`src/rtl/fetch_queue.sv`:
```
// Instruction fetch queue.
// Issues sequential fetch requests from a local fetch PC, tags each accepted
// request with its PC in a small in-flight FIFO, and pairs in-order memory
// responses with those PCs into an instruction queue read by decode.
// A redirect flushes the queue and turns every in-flight request into a
// "drop" so its response is discarded when it eventually returns.
module fetch_queue #(
    parameter int DATA_WIDTH      = 32,
    parameter int ADDR_WIDTH      = 32,
    parameter int DEPTH           = 4,
    parameter int MAX_OUTSTANDING = 2,
    parameter logic [ADDR_WIDTH-1:0] RESET_PC = '0
) (
    input  logic                         iClk,
    input  logic                         iRstN,
    output logic                         oMemReqValid,
    output logic [ADDR_WIDTH-1:0]        oMemAddr,
    input  logic                         iMemReqReady,
    input  logic                         iMemRspValid,
    input  logic [DATA_WIDTH-1:0]        iMemRspData,
    input  logic                         iRedirect,
    input  logic [ADDR_WIDTH-1:0]        iRedirectPC,
    output logic                         oInstrValid,
    output logic [DATA_WIDTH-1:0]        oInstr,
    output logic [ADDR_WIDTH-1:0]        oInstrPC,
    input  logic                         iInstrReady,
    output logic [$clog2(DEPTH+1)-1:0]   oCount
);

    localparam int CNT_W = $clog2(DEPTH + 1);
    localparam int PTR_W = $clog2(DEPTH);
    localparam int OUT_W = $clog2(MAX_OUTSTANDING + 1);
    localparam int IF_W  = (MAX_OUTSTANDING > 1) ? $clog2(MAX_OUTSTANDING) : 1;
    // wide enough to hold queue occupancy plus every in-flight request
    localparam int SUM_W = $clog2(DEPTH + MAX_OUTSTANDING + 1) + 1;

    logic [ADDR_WIDTH-1:0] fpc;

    logic [DATA_WIDTH-1:0] q_data [DEPTH];
    logic [ADDR_WIDTH-1:0] q_pc   [DEPTH];
    logic [PTR_W-1:0]      q_wptr;
    logic [PTR_W-1:0]      q_rptr;
    logic [CNT_W-1:0]      q_count;

    logic [ADDR_WIDTH-1:0] if_pc [MAX_OUTSTANDING];
    logic [IF_W-1:0]       if_wptr;
    logic [IF_W-1:0]       if_rptr;
    logic [IF_W-1:0]       if_wptr_nxt;
    logic [IF_W-1:0]       if_rptr_nxt;

    // outstanding counts every in-flight request; drop_cnt is the subset
    // whose responses will be thrown away
    logic [OUT_W-1:0]      outstanding;
    logic [OUT_W-1:0]      drop_cnt;

    logic [SUM_W-1:0]      credits_used;
    logic                  req_fire;
    logic                  rsp_fire;
    logic                  rsp_drop;
    logic                  q_push;
    logic                  q_pop;

    // request gating, handshake decode and head-of-queue outputs
    always_comb begin
        // queued entries plus live requests reserve queue slots, so a
        // response can never find the queue full
        credits_used = SUM_W'(q_count) + SUM_W'(outstanding) - SUM_W'(drop_cnt);
        oMemReqValid = iRstN && !iRedirect
                       && (credits_used < SUM_W'(DEPTH))
                       && (SUM_W'(outstanding) < SUM_W'(MAX_OUTSTANDING));
        oMemAddr     = fpc;

        req_fire = oMemReqValid && iMemReqReady;
        rsp_fire = iMemRspValid && (outstanding != '0);
        rsp_drop = (drop_cnt != '0) || iRedirect;
        q_push   = rsp_fire && !rsp_drop;
        q_pop    = oInstrValid && iInstrReady && !iRedirect;

        if_wptr_nxt = (if_wptr == IF_W'(MAX_OUTSTANDING - 1)) ? '0 : if_wptr + IF_W'(1);
        if_rptr_nxt = (if_rptr == IF_W'(MAX_OUTSTANDING - 1)) ? '0 : if_rptr + IF_W'(1);

        oInstrValid = (q_count != '0);
        oInstr      = q_data[q_rptr];
        oInstrPC    = q_pc[q_rptr];
        oCount      = q_count;
    end

    // storage arrays; validity is tracked by the pointers, so no reset here
    always_ff @(posedge iClk) begin
        if (iRstN && req_fire) begin
            if_pc[if_wptr] <= fpc;
        end
        if (iRstN && q_push) begin
            q_data[q_wptr] <= iMemRspData;
            q_pc[q_wptr]   <= if_pc[if_rptr];
        end
    end

    // fetch PC, in-flight bookkeeping, drop accounting and queue pointers
    always_ff @(posedge iClk) begin
        if (!iRstN) begin
            fpc         <= RESET_PC;
            if_wptr     <= '0;
            if_rptr     <= '0;
            outstanding <= '0;
            drop_cnt    <= '0;
            q_wptr      <= '0;
            q_rptr      <= '0;
            q_count     <= '0;
        end else begin
            if (req_fire) begin
                if_wptr <= if_wptr_nxt;
            end
            if (rsp_fire) begin
                if_rptr <= if_rptr_nxt;
            end
            outstanding <= outstanding + OUT_W'(req_fire) - OUT_W'(rsp_fire);

            if (iRedirect) begin
                fpc      <= {iRedirectPC[ADDR_WIDTH-1:2], 2'b00};
                // everything still in flight after this edge is stale,
                // whether it was already being dropped or not
                drop_cnt <= outstanding - OUT_W'(rsp_fire);
                q_wptr   <= '0;
                q_rptr   <= '0;
                q_count  <= '0;
            end else begin
                if (req_fire) begin
                    fpc <= fpc + ADDR_WIDTH'(4);
                end
                if (rsp_fire && (drop_cnt != '0)) begin
                    drop_cnt <= drop_cnt - OUT_W'(1);
                end
                if (q_push) begin
                    q_wptr <= q_wptr + PTR_W'(1);
                end
                if (q_pop) begin
                    q_rptr <= q_rptr + PTR_W'(1);
                end
                q_count <= q_count + CNT_W'(q_push) - CNT_W'(q_pop);
            end
        end
    end

endmodule

```
`config.mk`:
```
export PLATFORM = asap7
export DESIGN_NAME = fetch_queue
export DESIGN_NICKNAME = d
export VERILOG_FILES = /design/src/rtl/fetch_queue.sv
export SDC_FILE = /design/constraint.sdc
export NUM_CORES = 1
export LEC_CHECK = 0
export BUFFER_PORTS_ARGS = -buffer_cell BUFx2_ASAP7_75t_R
export CELL_PAD_IN_SITES_DETAIL_PLACEMENT = 1
export CELL_PAD_IN_SITES_GLOBAL_PLACEMENT = 1
export CORE_MARGIN = 1.2
export CORE_UTILIZATION = 43
export CORNER = TC
export CTS_CLUSTER_SIZE = 40
export DETAILED_ROUTE_END_ITERATION = 8
export MAX_ROUTING_LAYER = M5
export PLACE_DENSITY_LB_ADDON = 0.05
export SETUP_SLACK_MARGIN = 20.0
export SLEW_MARGIN = 5
export SYNTH_ARGS = -nofsm -noshare
export SYNTH_HDL_FRONTEND = slang
export SYNTH_SLANG_ARGS = --single-unit
```
`constraint.sdc`:
```
# times in ps, capacitances in fF
create_clock -name iClk -period 360 [get_ports iClk]
set_input_delay 36 -clock iClk [delete_from_list [all_inputs] [get_ports iClk]]
set_output_delay 36 -clock iClk [all_outputs]
set_load 2 [all_outputs]
```
==> flow_summary_export.csv, run 1 <==
group,metric,value,unit
status,outcome,"finished with violations",
status,violations,"setup timing",
die,die_w,26.1,µm
synthesis,ys_seq_area_share,42.7,%
worst_setup_path,reg2reg_slack,-12,ps
synthesis,synthCells,1936,
worst_setup_path,cp_cell_sequence,"BUFx4, AO21x1, BUFx3",
synthesis,synth-seq-cells,354,
worst_setup_path,cp_slowest_cell,"AO21x1",
synthesis,yosysTopAreaCell,"DFFHQNx1",
clocking,cts_sinks,354,
global_route,grt.total_usage,13.4,%
clocking,clock_path_buffers,3,
worst_setup_path,r2r-start,"outstanding[1]",
placed_design,place_hpwl,3.45,mm
worst_setup_path,ff2ff_path_depth,11,
global_route,grt_max_degree,63,
sta,tightest_slew,294,ps
global_route,grt_pass1_wl,9.10,mm
sta,period_share,116,%
final_layout,multi_input_area,127,µm²
final_layout,regArea,103,µm²
sta,drv_slew,0,
global_route,overflow,0,
power_and_ir_drop,power.density,9420,mW/mm²
clocking,numCtsBuffers,21,
sta,slew-limit-headroom,8.13,%
drt,vias_per_cell,7.34,
sta,finalSetupTns,-2296,ps
sta,rsz0062_at_grt,"yes",
final_layout,final_nets,2368,
flow_run,maxCapViolCount,0,
worst_setup_path,cp-end-kind,"output port",
clocking,h-tree-depth,1,
sta,timing.final.ws_setup,-56.4,ps
final_layout,drive_above_1_share,46.0,%
placed_design,portBuffers,164,
global_route,grt_pass1_vias,16900,
final_layout,syn_to_final_growth,27.6,%
power_and_ir_drop,cellLeakagePower,366,nW
worst_setup_path,slowest_delay,66,ps
worst_setup_path,crit_arrival,380,ps
clocking,cts_root_buffer,"BUFx8",
drt,vias,18200,
synthesis,synth_area_leaders,"DFFHQNx1 (43%), OA21x2 (11%), NAND2x1 (10%), AO21x1 (7.0%), NOR2x1 (5.2%)",
die,dieHeight,26.1,µm
hold_path,min-delay-path-class,"input port to flip-flop",
synthesis,synthesis.area,242,µm²
final_layout,fill_cells,3771,
sta,finalSetupViolations,146,
synthesis,synth_top_area_share,42.7,%
drt,drt-total-wl,6.40,mm
sta,hold_violations,0,
sta,holdWs,4.52,ps
drt,first_iter_violations,318,
drt,wl_per_cell,2.58,µm
die,coreArea,556,µm²
placed_design,place.gp.congestion,0.577,
sta,skew,10.2,ps
worst_setup_path,worstPathMaxFanout,62,
worst_setup_path,rr_endpoint,"if_pc[1][2]",
worst_setup_path,start_kind,"flip-flop",
worst_setup_path,required,324,ps
worst_setup_path,critical_path_class,"flip-flop to output port",
die,num_rows,87,
die,ioPinCount,171,
drt,drc_errors,0,
die,dieArea,682,µm²
drt,ant_nets,0,
synthesis,ys_warn_count,1,
sta,max_freq,2.40,GHz
synthesis,syn_area_per_cell,0.125,µm²
synthesis,synth_cell_types,36,
final_layout,n_antenna_cell,0,
die,start_util,43.5,%
drt,firstDrtPassIters,4,
worst_setup_path,worstSetupEndpoint,"oInstrPC[14]",
clocking,clkTransAtPathRegs,18,ps
clocking,clkLatencyLatePin,95,ps
power_and_ir_drop,ir_worst_vdd,0.00328,V
clocking,cts_tree,"built",
sta,fin_crit,416,ps
cells in the final DEF, fill, tap and decap left out, types with 4 or more instances in the layout:
cell type  netlist  routed
NOR2x2           0       5
BUFx3           29     106
OR3x2            0       4
AOI21x1         36      36
BUFx6f           0      42
BUFx4f           1      15
AO221x1         11      11
BUFx10           0       8
BUFx16f          0      32
BUFx8            0       6
OAI21x1          6       6
INVx1          204     202
NAND2x1        283     138
AND3x1          54      54
OR5x1            6       6
AO32x1          20      20
OR3x1           58      55
OR4x1           13      13
AO22x1           9       6
OA211x2         73      73
BUFx2          125     257
TIELOx1          1       4
NAND2x2          0     145
OR2x2            6       6
INVx3            0       4
DFFHQNx1       354     350
AND2x2          20      19
OA21x2         257     257
AO21x1         194     194
NOR2x1         144     139
XNOR2x2          8       8
BUFx12f          0      50
Yosys cell counts (all sizes together):
master / number
TIELO: 1
AND3: 54
AOI21: 36
OR2: 6
AO21: 195
FA: 2
XOR2: 2
AOI211: 1
OR3: 58
DFFHQN: 354
NAND2: 283
AO221: 11
XNOR2: 8
OA21: 257
AND2: 21
INV: 205
BUF: 155
NOR2: 144
AO22: 9
OR4: 13
AND5: 4
AOI22: 1
AO211: 1
AO32: 20
NOR3: 2
AOI221: 1
OR5: 6
OAI21: 6
OA31: 2
AND4: 5
OA211: 73
timing repair:
action / CTS / global route
setup buffers: 28 / 20
endpoints found under the setup margin: 274 / 307
resized for setup: 243 / 180
gates cloned: 36 / 25
hold buffers: 150 / 3
endpoints found under the hold margin: 165 / 4
pin swaps: 63 / 48
power breakdown:
part	internal, mW	leakage [nW]	switching, mW	total, mW
registers	1.35	77.3	0.0895	1.44
clock network	0.467	12.8	0.424	0.891
logic	0.328	276	0.247	0.575
total	2.15	366	0.760	2.91
final cells by class:
type                    instances  area share (%)
tie cells                       4          0.0567
inverters                     205            2.93
well taps                     174            1.64
multi-input cells            1222            41.2
clock buffers                  33            2.61
flip-flops and latches        354            33.5
repair buffers                488            17.9
clock inverters                 4           0.198
cell families after synthesis:
group | share of synthesized area, %
AO/OA/AOI/OAI | 26.1
flip-flops | 42.7
adder cells (fa/ha/maj) | 0.169
AND/OR/NAND/NOR | 21.9
XOR/XNOR | 0.663
other | 0.0181
buffers and inverters | 8.57
per-layer routing:
metal  vias to the layer above  wire length, µm  global-route usage [%]
M1                        7117                -                       -
M2                       10200             2640                    24.2
M3                         742             3250                    22.1
M4                         121              404                    2.02
M5                           0              107                    1.27
M6                           0                0                       -
M7                           -                0                       -
sequential cells by signal, indices dropped and copies added (netlist names), 2 cells and up, named ones only:
register	count
q_data	128
q_pc	120
if_pc	60
oMemAddr	30
oCount	3
drop_cnt	2
outstanding	2
q_rptr	2
q_wptr	2
metrics by stage:
stage	utilization [%]	cell area (µm²)	power, mW	worst slack, ps	cells
final	55.6	309	2.91	-56.4	2484
after global routing	55.6	309	2.99	-64.3	2484
after CTS	52.8	293	2.91	-50.5	2436
after detailed placement	45.9	255	1.98	6.80	2185
after global placement	45.9	255	1.97	12.6	2185
after floorplan	-	243	1.85	-16.2	1939
critical path, delay by kind of cell, from the launching register on:
family / cells / cell delay, ps
buffers and inverters: 2 / 73
AOI/OAI and AO/OA: 1 / 66
DFF: 1 / 65
worst min-delay path by stage:
stage | start | endpoint | cells after the start
floorplan | iRedirectPC[27] | oMemAddr[27] | 2
global placement | if_pc[0][22] | if_pc[0][22] | 1
detailed placement | if_pc[0][31] | if_pc[0][31] | 1
CTS | iMemRspData[12] | q_data[1][12] | 4
global route | iMemRspData[22] | q_data[3][22] | 4
finish | iMemRspData[17] | q_data[1][17] | 4
Note: power is estimated with default switching activity, not from simulation.
==> run 2: changes to the inputs <==
- CAP_MARGIN: unset -> 15
- CORE_MARGIN: 1.2 -> 3
==> run 2 against run 1 <==
The flow still finishes with violations (setup timing). Non-clock buffer count rose by 39. Setup slack gained 14 ps. Final cell count grew 1.5%. First-iteration DRC count shrank 2.5%. Critical path depth grew 5. Sequential share of layout area fell by 0.46 points.
==> flow_summary_export.csv, run 2 (synthesis results as in run 1) <==
group,metric,value,unit
final_layout,final_cells,2521,
sta,hold_violations,0,
die,dieArea,883,µm²
clocking,h-tree-depth,1,
clocking,clkLatencyLatePin,96,ps
sta,skew,11.1,ps
die,ioPinCount,171,
drt,wl_m4,530,µm
final_layout,layout_commonest_cell,"DFFHQNx1",
drt,firstDrtPassIters,4,
clocking,cts_root_buffer,"BUFx8",
final_layout,regMostFlops,"q_data",
power_and_ir_drop,cellLeakagePower,376,nW
worst_setup_path,start_kind,"flip-flop",
sta,fin_crit,402,ps
final_layout,final_nets,2406,
sta,period_share,112,%
global_route,grt_max_degree,63,
sta,timing.final.ws_setup,-42.2,ps
status,outcome,"finished with violations",
global_route,overflow,0,
sta,tightest_slew,152,ps
power_and_ir_drop,power.density,9740,mW/mm²
placed_design,place.gp.congestion,0.564,
global_route,grt_pass1_vias,16700,
placed_design,place_hpwl,3.70,mm
drt,wl_per_cell,2.64,µm
worst_setup_path,rr_endpoint,"oMemAddr[2]",
die,die_w,29.7,µm
die,coreArea,549,µm²
placed_design,placedCellCount,2193,
drt,drc_errors,0,
clocking,numCtsBuffers,21,
drt,first_iter_violations,310,
sta,max_freq,2.49,GHz
sta,slew-limit-headroom,52.4,%
sta,drv_slew,0,
worst_setup_path,worstPathMaxFanout,2,
worst_setup_path,critical_path_class,"flip-flop to output port",
drt,ant_nets,0,
clocking,cts_sinks,354,
worst_setup_path,required,324,ps
final_layout,drive_above_1_share,45.2,%
worst_setup_path,reg2reg_slack,-15,ps
worst_setup_path,r2r-start,"outstanding[1]",
drt,wl_m2,2.72,mm
power_and_ir_drop,ir_worst_vdd,0.00422,V
global_route,grt_pass1_wl,9.47,mm
sta,rsz0062_at_grt,"yes",
clocking,clkTransAtPathRegs,20,ps
final_layout,n_antenna_cell,0,
worst_setup_path,crit_arrival,366,ps
drt,drt-total-wl,6.67,mm
clocking,cts_tree,"built",
placed_design,place_ws,0.0472,ps
hold_path,min-delay-path-class,"input port to flip-flop",
hold_path,hold-path-cell-count,4,
final_layout,final_cell_mix,"DFFHQNx1 (350), BUFx2 (267), OA21x2 (257)",
worst_setup_path,worstSetupEndpoint,"oMemReqValid",
die,start_util,44.1,%
drt,vias_per_cell,7.33,
sta,finalSetupViolations,119,
global_route,grt.total_usage,10.6,%
final_layout,largest_reg_flops,128,
sta,holdWs,4.33,ps
worst_setup_path,cp-end-kind,"output port",
clocking,clock_path_buffers,3,
worst_setup_path,crit_path_start,"outstanding[1]",
status,violations,"setup timing",
flow_run,maxCapViolCount,0,
drt,wl_m3,3.29,mm
die,dieHeight,29.7,µm
drt,vias,18500,
placed_design,portBuffers,164,
final_layout,largestRegisters,"q_data: 128 flops, q_pc: 120 flops, if_pc: 60 flops",
sta,finalSetupTns,-990,ps
die,num_rows,86,
worst_setup_path,ff2ff_path_depth,11,
final_layout,syn_to_final_growth,29.4,%
-- run 2: power breakdown --
group          total (mW)  internal [mW]  leakage [nW]  switching, mW
clock                1.03          0.585          16.1          0.442
sequential           1.44           1.35          77.3         0.0850
combinational       0.585          0.333           283          0.252
-- run 2: layout make-up --
cell class	instances	area [µm²]
Fill cell	3758	236
Multi-Input combinational cell	1221	125
Sequential cell	354	103
Timing Repair Buffer	527	60.2
Clock buffer	30	9.54
Inverter	205	9.07
Tap cell	172	5.02
Clock inverter	8	0.802
Tie cell	4	0.175
-- run 2: through the flow --
stage | power (mW) | area [µm²] | util (%)
floorplan | 1.85 | 243 | -
global placement | 1.98 | 256 | 46.7
detailed placement | 1.98 | 256 | 46.7
CTS | 3.04 | 296 | 53.8
global route | 3.13 | 313 | 57.0
finish | 3.05 | 313 | 57.0
-- run 2: per-layer routing --
layer  share of wire (%)  up-vias  track usage (%)
M3                    49      770             16.7
M1                     -     7192                -
M4                   7.9      125             2.26
M7                     0        -                -
M5                   1.9        0             1.20
M2                    41    10400             19.1
M6                     0        0                -
-- run 2: repair_timing --
item | CTS | global route
setup buffers | 21 | 24
pin swaps | 35 | 58
hold endpoints to repair | 165 | 2
gates resized for setup | 213 | 218
cloned | 47 | 32
hold buffers | 164 | 2
endpoints found under the setup margin | 240 | 309
-- run 2: critical path, cell delays in order (launching register included) --
cell and delay [ps]:
DFFHQNx1 62, INVx3 15, FAx1 50, AO21x1 28
AOI221x1 22, BUFx3 28, AOI21x1 16, AND3x1 28
BUFx3 21
-- run 2: how the worst min path moves through the flow --
stage | start | end | slack (ps)
2_1_floorplan | iRedirectPC[27] | oMemAddr[27] | 42
3_3_place_gp | if_pc[0][31] | if_pc[0][31] | 55
3_5_place_dp | if_pc[0][31] | if_pc[0][31] | 55
4_1_cts | iMemRspData[27] | q_data[0][27] | 0.06
5_1_grt | iMemRspData[12] | q_data[1][12] | 0.7
6_report | iMemRspData[14] | q_data[3][14] | 4
==> run 3: changes to the inputs <==
- ABC_CLOCK_PERIOD_IN_PS: unset -> 360
- SETUP_SLACK_MARGIN: 20.0 -> unset
==> run 3 against run 2 <==
The run still ends with setup timing unresolved. Critical path depth unchanged. Setup slack got worse by 0.26 ps. Count of clock-buffer cells in the layout unchanged. Sequential power about the same. First-iteration DRC count decreased by 3.5%. Via count decreased by 4.2%. Critical endpoint unchanged.
==> flow_summary_export.csv, run 3 (synthesis results as in run 1) <==
group,metric,value,unit
die,start_util,44.1,%
drt,vias_per_cell,7.16,
sta,period_share,112,%
worst_setup_path,cp-end-kind,"output port",
worst_setup_path,reg2reg_slack,-10,ps
status,violations,"setup timing",
clocking,cts_sinks,354,
global_route,grt_max_degree,73,
drt,wl_m2,2.64,mm
drt,vias,17700,
die,dieArea,883,µm²
die,coreArea,549,µm²
placed_design,place_hpwl,3.75,mm
global_route,grt_pass1_vias,16300,
worst_setup_path,worstSetupEndpoint,"oMemReqValid",
die,dieHeight,29.7,µm
placed_design,portBuffers,164,
drt,firstDrtPassIters,4,
power_and_ir_drop,cellLeakagePower,333,nW
sta,finalSetupViolations,85,
sta,tightest_slew,154,ps
worst_setup_path,ff2ff_path_depth,7,
clocking,cts_root_buffer,"BUFx8",
clocking,numCtsBuffers,21,
drt,ant_nets,0,
global_route,grt_pass1_wl,8.92,mm
hold_path,min-delay-path-class,"input port to flip-flop",
final_layout,final_nets,2356,
final_layout,layout_commonest_cell,"DFFHQNx1",
drt,wl_m4,448,µm
die,num_rows,86,
final_layout,largest_reg_flops,128,
drt,drc_errors,0,
final_layout,regMostFlops,"q_data",
sta,drv_slew,0,
power_and_ir_drop,ir_worst_vdd,0.00357,V
placed_design,place.gp.congestion,0.565,
worst_setup_path,crit_path_start,"oCount[1]",
worst_setup_path,start_kind,"flip-flop",
sta,slew-limit-headroom,51.9,%
final_layout,largestRegisters,"q_data: 128 flops, q_pc: 120 flops, if_pc: 60 flops",
global_route,overflow,0,
worst_setup_path,r2r-start,"outstanding[1]",
clocking,cts_tree,"built",
drt,first_iter_violations,299,
clocking,clock_path_buffers,3,
die,die_w,29.7,µm
die,ioPinCount,171,
sta,max_freq,2.48,GHz
worst_setup_path,rr_endpoint,"q_data[3][10]",
drt,drt-total-wl,6.11,mm
final_layout,fill_cells,3803,
sta,hold_violations,0,
worst_setup_path,worstPathMaxFanout,2,
power_and_ir_drop,power.density,9910,mW/mm²
status,outcome,"finished with violations",
worst_setup_path,required,324,ps
worst_setup_path,crit_arrival,366,ps
final_layout,n_antenna_cell,0,
global_route,grt.total_usage,9.80,%
sta,timing.final.ws_setup,-42.4,ps
final_layout,syn_to_final_growth,22.2,%
final_layout,drive_above_1_share,40.5,%
placed_design,place_ws,0.937,ps
flow_run,maxCapViolCount,0,
clocking,h-tree-depth,1,
sta,skew,9.17,ps
sta,rsz0062_at_grt,"yes",
clocking,clkLatencyLatePin,94,ps
drt,wl_m3,2.91,mm
drt,wl_per_cell,2.47,µm
clocking,clkTransAtPathRegs,18,ps
sta,fin_crit,402,ps
worst_setup_path,critical_path_class,"flip-flop to output port",
sta,holdWs,2.70,ps
final_layout,final_cell_mix,"DFFHQNx1 (350), BUFx2 (268), OA21x2 (257)",
## run 3: cell count changes in the layout (fill, tap and decap cells not counted), moves of 3 or more
cell     delta
NAND2x1    +57
NAND2x2    -57
BUFx12f    -27
NOR2x1     +20
NOR2x2     -20
BUFx6f     -17
BUFx3      +11
BUFx4      -10
BUFx16f     -4
BUFx8       -4
BUFx24      -3
## run 3: layer usage
metal	track usage (%)	share of wire, %
M7	-	0
M6	-	0
M5	1.08	1.8
M4	2.23	7.3
M3	14.9	48
M2	18.2	43
## run 3: where the power goes
part	internal (mW)	total, mW	switching (mW)
logic	0.319	0.571	0.252
clock network	0.503	0.934	0.430
registers	1.35	1.43	0.0729
total	2.18	2.93	0.755
## run 3: worst min-delay path by stage
stage,endpoint,depth (start not counted),from
finish,oMemAddr[25],4,iRedirectPC[25]
global route,q_data[1][27],4,iMemRspData[27]
CTS,q_data[1][22],4,iMemRspData[22]
detailed placement,if_pc[0][2],1,if_pc[0][2]
global placement,if_pc[0][5],1,if_pc[0][5]
floorplan,oMemAddr[27],2,iRedirectPC[27]
## run 3: timing repair
action / CTS / global route
endpoints found under the hold margin: 165 / 1
cloned: 15 / 24
hold buffers: 167 / 2
pin swaps: 5 / 38
gates resized for setup: 111 / 122
setup endpoints to repair: 80 / 259
setup buffers: 15 / 27
## run 3: critical path: stages, from the launching register on
cell and delay (ps):
DFFHQNx1 58, INVx2 17, FAx1 53, AO21x1 28, AOI221x1 23, BUFx3 28
AOI21x1 16, AND3x1 28, BUFx3 21
## run 3: cell type report
type / count / area (µm²) / share of cell area, %
clock inverter: 8 / 0.714 / 0.242
tap: 172 / 5.02 / 1.70
inverter: 205 / 9.08 / 3.07
clock buffer: 30 / 8.38 / 2.83
tie: 4 / 0.175 / 0.0592
timing repair inverter: 1 / 0.0875 / 0.0296
sequential: 354 / 103 / 34.9
timing repair buffer: 476 / 48.7 / 16.5
multi-input combinational: 1221 / 120 / 40.7
## run 3: metrics by stage
stage / utilization (%) / power [mW] / std cells / instance area, µm² / TNS (ps)
2_1_floorplan: - / 1.85 / 1939 / 242 / -125
3_3_place_gp: 46.8 / 1.98 / 2196 / 257 / 0
3_5_place_dp: 46.8 / 1.98 / 2196 / 257 / 0
4_1_cts: 52.2 / 2.94 / 2431 / 287 / -632
5_1_grt: 53.9 / 3.01 / 2471 / 296 / -2048
6_report: 53.9 / 2.93 / 2471 / 296 / -817
